`src/rtl/fifo_n2w.sv`:
```
// Narrow-to-wide FIFO: one DATA_WIDTH word written per cycle, one 2*DATA_WIDTH word read per cycle.
// First-word-fall-through read port; the earlier narrow word lands in the low half of r_data.
module fifo_n2w #(
    parameter int ADDR_WIDTH = 3,
    parameter int DATA_WIDTH = 8
) (
    input  logic                    clk,
    input  logic                    reset,
    input  logic                    wr,
    input  logic                    rd,
    input  logic [DATA_WIDTH-1:0]   w_data,
    output logic [2*DATA_WIDTH-1:0] r_data,
    output logic                    full,
    output logic                    empty,
    output logic [ADDR_WIDTH:0]     count
);

    localparam int DEPTH = 2 ** ADDR_WIDTH;

    localparam logic [ADDR_WIDTH:0]   CNT_DEPTH = (ADDR_WIDTH + 1)'(DEPTH);
    localparam logic [ADDR_WIDTH:0]   CNT_ONE   = (ADDR_WIDTH + 1)'(1);
    localparam logic [ADDR_WIDTH:0]   CNT_TWO   = (ADDR_WIDTH + 1)'(2);
    localparam logic [ADDR_WIDTH-1:0] PTR_ONE   = ADDR_WIDTH'(1);
    localparam logic [ADDR_WIDTH-1:0] PTR_TWO   = ADDR_WIDTH'(2);

    logic [DATA_WIDTH-1:0] mem [DEPTH];
    logic [ADDR_WIDTH-1:0] w_ptr;
    logic [ADDR_WIDTH-1:0] r_ptr;
    logic                  wr_ok;
    logic                  rd_ok;

    // Flags follow the registered count, so they reflect the post-edge state.
    assign full  = (count == CNT_DEPTH);
    assign empty = (count < CNT_TWO);

    assign wr_ok = wr & ~full;
    assign rd_ok = rd & ~empty;

    // r_ptr only ever advances by two from zero, so OR-ing in bit 0 gives r_ptr+1 without a carry.
    assign r_data = {mem[r_ptr | PTR_ONE], mem[r_ptr]};

    // NOTE: storage has no reset; contents are don't-care until written, and a reset-free
    // array maps onto plain RAM instead of a bank of resettable flops.
    always_ff @(posedge clk) begin
        if (wr_ok) begin
            mem[w_ptr] <= w_data;
        end
    end

    // NOTE: all sequential state uses non-blocking assignments so every register samples
    // the same pre-edge values regardless of statement order.
    always_ff @(posedge clk or posedge reset) begin
        if (reset) begin
            w_ptr <= '0;
            r_ptr <= '0;
            count <= '0;
        end else begin
            if (wr_ok) begin
                w_ptr <= w_ptr + PTR_ONE;
            end
            if (rd_ok) begin
                r_ptr <= r_ptr + PTR_TWO;
            end
            unique case ({wr_ok, rd_ok})
                2'b10:   count <= count + CNT_ONE;
                2'b01:   count <= count - CNT_TWO;
                2'b11:   count <= count - CNT_ONE;
                default: count <= count;
            endcase
        end
    end

endmodule

```
`config.mk`:
```
export PLATFORM = asap7
export DESIGN_NAME = fifo_n2w
export DESIGN_NICKNAME = d
export VERILOG_FILES = /design/src/rtl/fifo_n2w.sv
export SDC_FILE = /design/constraint.sdc
export NUM_CORES = 1
export LEC_CHECK = 0
export BUFFER_PORTS_ARGS = -buffer_cell BUFx2_ASAP7_75t_R
export CORE_MARGIN = 1.2
export CORE_UTILIZATION = 54
export CORNER = WC
export CTS_CLUSTER_DIAMETER = 5
export CTS_CLUSTER_SIZE = 10
export DETAILED_ROUTE_END_ITERATION = 7
export GPL_TIMING_DRIVEN = 0
export PLACE_DENSITY = 0.78
export SLEW_MARGIN = 20
export SYNTH_ARGS = -nofsm -noshare
export SYNTH_HDL_FRONTEND = slang
export SYNTH_SLANG_ARGS = --single-unit
```
`constraint.sdc`:
```
# times in ps, capacitances in fF
create_clock -name clk -period 460 [get_ports clk]
set_input_delay 138 -clock clk [delete_from_list [all_inputs] [get_ports clk]]
set_output_delay 138 -clock clk [all_outputs]
set_load 10 [all_outputs]
```
==> Yosys cells after proc, flatten, opt, wreduce, memory -nomap -nowiden <==
Memory sizes are Yosys's and may differ from the RTL's.
Cells that the tools add are included.
Widths: inputs -> output; s select.
{ "totals": {"ram_bits": 64, "mem_count": 1, "elab_cells": 22, "regBits": 10, "output_inout_bits": 22, "in_bits": 12} }
{ "op_classes": {"order_cmp": 1, "muxes": 3, "eq_ne": 4, "addsub": 5, "n_reduce_logical": 1, "n_bitwise": 4} }
{ "mem_list": {"columns": ["name", "words", "width", "read_ports", "rd_ports_with_merged_regs", "wr", "line_no", "text"], "rows": [
  ["mem", 8, 8, 2, 0, 1, "26", "logic [DATA_WIDTH-1:0] mem [DEPTH];"]
]} }
{ "op_table": {"columns": ["op", "n"], "rows": [
  ["$pmux 4 s3", 1],
  ["$add 4x1->4 const B", 1],
  ["$eq 2x2->1 const B", 2],
  ["$eq 4x4->1 const B", 1],
  ["$lt 4x2->1 const B", 1],
  ["$sub 4x1->4 const B", 1],
  ["$sub 4x2->4 const B", 1],
  ["$add 3x1->3 const B", 1],
  ["$add 3x2->3 const B", 1],
  ["$reduce_bool 3->1", 1],
  ["$and 1x1->1", 2],
  ["$eq 2x1->1 const B", 1],
  ["$mux 1", 2],
  ["$not 1->1", 2]
]} }

==> Logic depth before layout (Yosys ltp) <==
Gate-level depths: netlist (run 1).
{ "logic_depth": {"depth_word": 5, "depth_mapped": 10} }

==> Least setup slack after synthesis (run 1) <==
No wires, ideal clock.
{ "synth_path": {"path_kind": "register to register", "from": "reg count[0]", "to": "reg count[2]", "n_path_buf": 1, "t_required_ps": 423.5, "arrival_ps": 511.3, "path_slack_ps": -87.9, "path_stages_with_launch": 9, "setup_time_ps": 36.5, "cell_sequence": "DFFASRHQNx1 > INVx2 > OA31x2 > BUFx2 > AND2x2 > FAx1 > OR3x1 > OA211x2 > AOI21x1"} }
{ "synth_between": {"elab_chain_cells": 5, "word_cells_on_any_way": 14, "cone_classes": "add/sub: 3; order compare: 1; eq/ne: 4; mux: 1; bitwise: 4; reduce/logical: 1"} }
{ "synth_rtl": {"columns": ["element", "line_no", "text"], "rows": [
  ["from (decl)", "15", "output logic [ADDR_WIDTH:0] count"],
  ["from (signal assigned)", "65", "2'b10: count <= count + CNT_ONE;"],
  ["from (signal assigned)", "66", "2'b01: count <= count - CNT_TWO;"],
  ["from (signal assigned)", "67", "2'b11: count <= count - CNT_ONE;"],
  ["$lt 4x2->1 or $eq 4x4->1 (tied branches)", "34, 33", null],
  ["$not 1->1 (on tied branches)", "37, 36", null],
  ["$and 1x1->1 (on tied branches)", "37, 36", null],
  ["$eq 2x2->1 or $eq 2x1->1 (tied branches)", "64", "unique case ({wr_ok, rd_ok})"],
  ["$pmux 4 s3 or $reduce_bool 3->1 (tied branches)", null, null]
]} }
Several ways; a longest one is shown, not always the timed one.
A chain may end at the register's enable or synchronous reset.

==> Worst setup path after layout (run 1) <==
{ "layout_path": {"from": "reg r_ptr[1]", "to": "out r_data[14]"} }
{ "layout_between": {"elab_chain_cells": 1} }
{ "layout_rtl": {"columns": ["element", "line_no", "text"], "rows": [
  ["from (decl)", "28", "logic [ADDR_WIDTH-1:0] r_ptr;"],
  ["from (signal assigned)", "62", "r_ptr <= r_ptr + PTR_TWO;"],
  ["$mem_v2 8x8", null, null],
  ["to (decl)", "12", "output logic [2*DATA_WIDTH-1:0] r_data,"]
]} }
Every way passes these cells.

==> results.py, run 1 <==
metrics = {
    "run_status": {
        "status": "finished with violations",
        "violations": "setup timing",
    },
    "logic_synthesis": {
        "yosysMostFrequentCell": "AO21x1",
        "ys.flop_type": "DFFHQNx1",
        "synth-seq-cells": 73,
        "synth.top_cells.by_area": "DFFHQNx1, AO21x1, AND3x1, DFFASRHQNx1, INVx1",
        "synth_top_area_share_pct": 35.1,
        "avgSynthCellArea_um2": 0.120,
        "syn_inst": 442,
        "synth.distinct_cells": 30,
        "async_flop_share_pct": 12.3,
        "synth_common_cells": "AO21x1, INVx1, DFFHQNx1",
        "yosys.area.top_type": "DFFHQNx1",
        "synth-seq-area-share_pct": 41.5,
        "synth_area_um2": 53.2,
        "yosysWarnings": 1,
    },
    "power": {
        "powerDensity_nw_per_um2": 16400,
        "worst_ir_drop_vdd_mv": 5.82,
        "leakage_nw": 782,
    },
    "worst_setup_path": {
        "cp_common_cell": "BUFx6f",
        "critPathMaxStageDelay_ps": 103,
        "endpoint": "r_data[14]",
        "crit_type": "flop to primary output",
        "reg2reg_slack_ps": -21,
        "reg2reg_to": "count[2]",
        "worst-path-max-fanout": 5,
        "startpoint": "r_ptr[1]",
        "slowest_stage": "DFFASRHQNx1",
        "startpoint_type": "flop",
        "r2r_cells": 10,
        "end_kind": "primary output",
        "worstPathArrival_ps": 424,
        "required_ps": 322,
        "cp_cell_sequence": "BUFx3 -> BUFx6f -> NAND2x1 -> OA211x2 -> AO21x2 -> BUFx6f",
        "r2r-start": "count[1]",
    },
    "routing": {
        "m2_length_um": 449,
        "post-route-drc-count": 0,
        "viasPerCell": 6.94,
        "antenna_left": 0,
        "drt-pass1-iter-count": 4,
        "wl_per_cell_um": 1.94,
        "wl_m4_um": 130,
        "wl_m3_um": 544,
        "drt_iter0_drc": 112,
        "vias": 4143,
        "wirelength_um": 1160,
    },
    "final_layout": {
        "diodes": 0,
        "areaGrowthSynthToFinish_pct": 23.1,
        "finalNonFillerCells": 597,
        "final_core_util_pct": 68.5,
        "nFillCells": 501,
        "fin_nets": 533,
        "layout-drive-gt1-share_pct": 34.9,
    },
    "sta": {
        "finalSetupViolCount": 19,
        "max_slew_margin_pct": 59.1,
        "tns_ps": -1630,
        "period_share_pct": 122,
        "hold_viol": 0,
        "max_slew.worst_pin.slew_ps": 131,
        "grt_setup_unrepaired": "true",
        "clock.fmax_mhz": 1780,
        "fin_crit_ps": 562,
        "skew_ps": 11.0,
        "setup_ws_ps": -102,
        "drv_slew": 0,
    },
    "clocking": {
        "numCtsBuffers": 9,
        "cts_buffer_depth": 2,
        "cts.sinks": 73,
        "root_buffer": "BUFx2",
        "htree_num_levels": 3,
        "clkTransAtPathRegs_ps": 59,
        "cts_tree": "done",
        "clk_latency_ps": 98,
        "ctsHoldBuffers": 0,
    },
    "min_path": {
        "hold_class": "primary input to async pin",
    },
    "placed_design": {
        "dpl.cell_count": 555,
        "portBuffers": 33,
        "detailedPlacementHpwl_um": 759,
        "place_congestion": 0.561,
    },
    "floorplan": {
        "io_pins": 34,
        "die_h_um": 12.3,
        "die_area_um2": 152,
        "rows": 36,
        "coreArea_um2": 95.5,
        "dieWidth_um": 12.3,
        "start_util_pct": 55.6,
    },
    "job": {
        "cap_viol_max_count": 0,
    },
    "grt": {
        "overflow": 0,
        "grt_pass1_wl_um": 1790,
        "grt.total_usage_pct": 9.22,
        "grt_pass1_vias": 3643,
        "grt_max_degree": 13,
    },
}
-- registers in the layout, indices dropped and copies added (netlist names) --
signal  count
r_ptr       2
mem        64
count       4
w_ptr       3
-- routing by layer --
metal / global-route usage (%) / part of all wire (%)
M2: 23.0 / 39
M3: 17.1 / 47
M4: 2.37 / 11
M5: 2.83 / 3.0
M6: 0 / 0
M7: 0 / 0
-- how the worst min path moves through the flow --
stage               from   endpoint  slack [ps]  depth (start not counted)
2_1_floorplan  mem[6][0]  mem[6][0]          94                          2
3_3_place_gp   mem[6][3]  mem[6][3]          96                          2
3_5_place_dp   mem[6][5]  mem[6][5]          96                          2
4_1_cts            reset   count[1]          54                          2
5_1_grt            reset   count[1]          50                          2
6_report           reset   count[1]          58                          2
-- worst max-delay path: cells and delay by family, from the launching register on --
kind,cells,cell delay (ps)
buffers and inverters,3,110
flip-flops,1,103
AO/OA/AOI/OAI,2,98
AND/OR/NAND/NOR,1,14
-- area by class of cell --
cell class / count / area (um2) / share of cell area, %
buffer: 29 / 3.16 / 4.84
clock buffer: 15 / 1.44 / 2.21
clock inverter: 1 / 0.0729 / 0.111
inverter: 76 / 3.46 / 5.28
multi-input combinational: 261 / 25.8 / 39.5
sequential: 73 / 22.1 / 33.7
tap: 72 / 2.10 / 3.21
tie: 9 / 0.394 / 0.602
timing repair buffer: 61 / 6.90 / 10.5
-- cell usage in the layout (no fill, tap or decap), drive strengths merged, types with 2 or more instances in the layout --
cell,instances
AOI21,2
OA21,19
NAND2,25
AND3,49
OA211,17
AND4,8
INV,77
AND2,3
OR2,2
TIEHI,9
NOR2,20
XNOR2,3
DFFHQN,64
OR3,14
AO21,84
OR4,9
BUF,105
DFFASRHQN,9
-- logic make-up after synthesis --
kind of cell	share of synthesized area (%)
buffers and inverters	11.1
XOR/XNOR	0.905
adder cells (fa/ha/maj)	0.384
other	0.0823
AND/OR/NAND/NOR	22.9
AO/OA/AOI/OAI	23.0
flip-flops	41.5
-- repair_timing --
action / CTS / global route
gates resized for setup: 84 / 28
pin swaps: 3 / 5
gates cloned: 0 / 2
setup buffers: 14 / 12
setup endpoints to repair: 22 / 23
-- metrics by stage --
| step | power, mW | area, um2 | setup slack, ps | hold WS (ps) |
|---|---|---|---|---|
| 2_1_floorplan | 0.785 | 53.9 | -49.6 | 94.2 |
| 3_3_place_gp | 0.863 | 58.4 | -65.5 | 96.1 |
| 3_5_place_dp | 0.866 | 58.4 | -68.2 | 96.2 |
| 4_1_cts | 1.03 | 63.3 | -102 | 54.5 |
| 5_1_grt | 1.10 | 65.4 | -119 | 49.8 |
| 6_report | 1.07 | 65.4 | -102 | 58.2 |
-- where the power goes --
group | internal (mW) | total [mW] | switching [mW]
Clock | 0.0397 | 0.0896 | 0.0499
Sequential | 0.279 | 0.316 | 0.0363
Combinational | 0.315 | 0.667 | 0.351
Note: power is estimated with default switching activity, not from simulation.
==> inputs of run 2 (changes only) <==
--- a/config.mk
+++ b/config.mk
@@ -7,5 +7,4 @@
 export LEC_CHECK = 0
 export BUFFER_PORTS_ARGS = -buffer_cell BUFx2_ASAP7_75t_R
-export CORE_MARGIN = 1.2
 export CORE_UTILIZATION = 54
 export CORNER = WC
@@ -15,4 +14,5 @@
 export GPL_TIMING_DRIVEN = 0
 export PLACE_DENSITY = 0.78
+export SETUP_SLACK_MARGIN = 30.0
 export SLEW_MARGIN = 20
 export SYNTH_ARGS = -nofsm -noshare
==> constraint.sdc (replaced) <==
# times in ps, capacitances in fF
create_clock -name clk -period 460 [get_ports clk]
set_input_delay 138 -clock clk [delete_from_list [all_inputs] [get_ports clk]]
set_output_delay 138 -clock clk [all_outputs]
set_load 0.5 [all_outputs]
==> run 2 against run 1 <==
Global-route usage grew 1.1 points. Maximum frequency grew 2.7%. Via count shrank 0.65%. Clock power shrank 4.2%. Sequential share of layout area grew 0.68 points. First-iteration DRC count shrank 0.89%. The run still ends with setup timing unresolved. Combinational power shrank 26%. Count of clock-buffer cells in the layout is the same. Worst setup slack gained 15 ps. Sequential power is essentially flat. Clock skew shrank 2.0 ps. Core utilization shrank 1.7 points.
==> results.py, run 2 (synthesis results as in run 1) <==
metrics = {
    "worst_setup_path": {
        "slowest_stage": "DFFASRHQNx1",
        "worst-path-max-fanout": 5,
        "critPathMaxStageDelay_ps": 104,
        "cp_num_cells": 6,
        "cp.buffers_inverters": 3,
        "cp_cell_sequence": "BUFx3 -> BUFx6f -> NAND2x1 -> OA211x2 -> AO21x1 -> BUFx3",
        "cp_top_family": "flip-flops",
        "end_kind": "primary output",
        "cp_common_cell": "BUFx3",
        "startpoint_type": "flop",
        "worstPathArrival_ps": 409,
        "required_ps": 322,
        "crit_type": "flop to primary output",
        "r2r_cells": 11,
    },
    "grt": {
        "grt_pass1_wl_um": 1840,
        "overflow": 0,
        "grt_max_degree": 12,
        "grt.total_usage_pct": 10.3,
        "grt_pass1_vias": 3807,
    },
    "clocking": {
        "cts.sinks": 73,
        "numCtsBuffers": 9,
        "clk_latency_ps": 97,
        "ctsHoldBuffers": 0,
        "clkTransAtPathRegs_ps": 55,
        "cts_tree": "done",
        "htree_num_levels": 3,
        "cts_buffer_depth": 2,
        "root_buffer": "BUFx2",
    },
    "power": {
        "finalPower_uw": 894,
        "worst_ir_drop_vdd_mv": 4.35,
        "powerDensity_nw_per_um2": 13900,
        "leakage_nw": 734,
    },
    "routing": {
        "viasPerCell": 6.85,
        "drt_iter0_drc": 111,
        "wirelength_um": 1160,
        "drt-pass1-iter-count": 4,
        "vias": 4116,
        "post-route-drc-count": 0,
        "antenna_left": 0,
        "wl_per_cell_um": 1.94,
    },
    "floorplan": {
        "rows": 36,
        "die_h_um": 11.9,
        "start_util_pct": 55.3,
        "io_pins": 34,
        "dieWidth_um": 11.9,
        "coreArea_um2": 96.1,
        "die_area_um2": 142,
    },
    "final_layout": {
        "design_area_um2": 64.1,
        "largest_reg_flops": 64,
        "reg_top3": "mem x64, count x4, w_ptr x3",
        "areaGrowthSynthToFinish_pct": 20.7,
        "layout-drive-gt1-share_pct": 32.1,
        "fin_nets": 537,
        "mostFrequentLayoutCells": "AO21x1, INVx1, DFFHQNx1, BUFx2, AND3x1",
        "finalNonFillerCells": 601,
        "largest_register": "mem",
        "diodes": 0,
        "final_core_util_pct": 66.8,
        "layout_commonest_cell": "AO21x1",
    },
    "sta": {
        "finalSetupViolCount": 21,
        "skew_ps": 8.96,
        "grt_setup_unrepaired": "true",
        "setup_ws_ps": -86.9,
        "fin_crit_ps": 547,
        "max_slew.worst_pin.slew_ps": 138,
        "max_slew_margin_pct": 56.9,
        "hold_viol": 0,
        "clock.fmax_mhz": 1830,
        "drv_slew": 0,
        "period_share_pct": 119,
    },
    "placed_design": {
        "detailedPlacementHpwl_um": 770,
        "place_congestion": 0.576,
        "portBuffers": 33,
        "post_dp_cell_area_um2": 58.2,
        "dpl.cell_count": 555,
    },
    "job": {
        "cap_viol_max_count": 0,
    },
    "run_status": {
        "violations": "setup timing",
        "status": "finished with violations",
    },
    "min_path": {
        "hold_class": "primary input to async pin",
    },
}
==> run 2: cell types whose count changed in the layout (fill, tap and decap cells not counted), sizes merged <==
cell,previous run,this run
BUF,105,109
==> run 2: what timing repair did <==
action                                  4_1_cts  5_1_grt
setup buffers                                21        8
endpoints found under the setup margin       23       47
resized for setup                            57       22
pin swaps                                     3        2
gates cloned                                  1        0
==> run 2: area by class of cell <==
| cell class | instances | area, um2 |
|---|---|---|
| clock buffers | 15 | 1.36 |
| tie cells | 9 | 0.394 |
| multi-input cells | 261 | 25.4 |
| clock inverters | 1 | 0.0729 |
| repair buffers | 63 | 5.82 |
| plain buffers | 31 | 3.43 |
| inverters | 76 | 3.47 |
| fillers | 532 | 31.9 |
| flip-flops and latches | 73 | 22.1 |
| well taps | 72 | 2.10 |
==> run 2: through the flow <==
stage / hold slack (ps) / TNS [ps] / worst slack (ps)
finish: 62.8 / -1398 / -86.9
global route: 58.8 / -1685 / -99.1
CTS: 58.7 / -1327 / -85.7
detailed placement: 96.4 / -362 / -76.5
global placement: 96.1 / -338 / -68.6
floorplan: 94.2 / -15.2 / -15.2
==> run 2: path summary, 6_finish.rpt <==
check                      slack (ps)       from         to
max                               -87   r_ptr[1]  r_data[6]
min                                63      reset   count[2]
max reg2reg                       -25   count[1]   count[2]
min reg2reg                        97  mem[0][5]  mem[0][5]
max in group asynchronous         357      reset   w_ptr[1]
min in group clk                   84         wr   count[0]
==> run 2: metal layers <==
metal / part of all wire (%) / wire length, um / vias to the layer above / global-route usage (%)
M7: 0 / 0 / - / 0
M6: 0 / 0 / 0 / 0
M5: 2.4 / 28 / 0 / 2.99
M4: 11 / 131 / 38 / 2.78
M3: 49 / 571 / 272 / 20.4
M2: 37 / 432 / 2187 / 24.2
M1: - / - / 1619 / -
==> run 2: power breakdown <==
part	total (mW)	switching [mW]	leakage, nW	internal [mW]
registers	0.316	0.0360	216	0.279
clock network	0.0858	0.0501	21.3	0.0357
logic	0.492	0.216	497	0.275
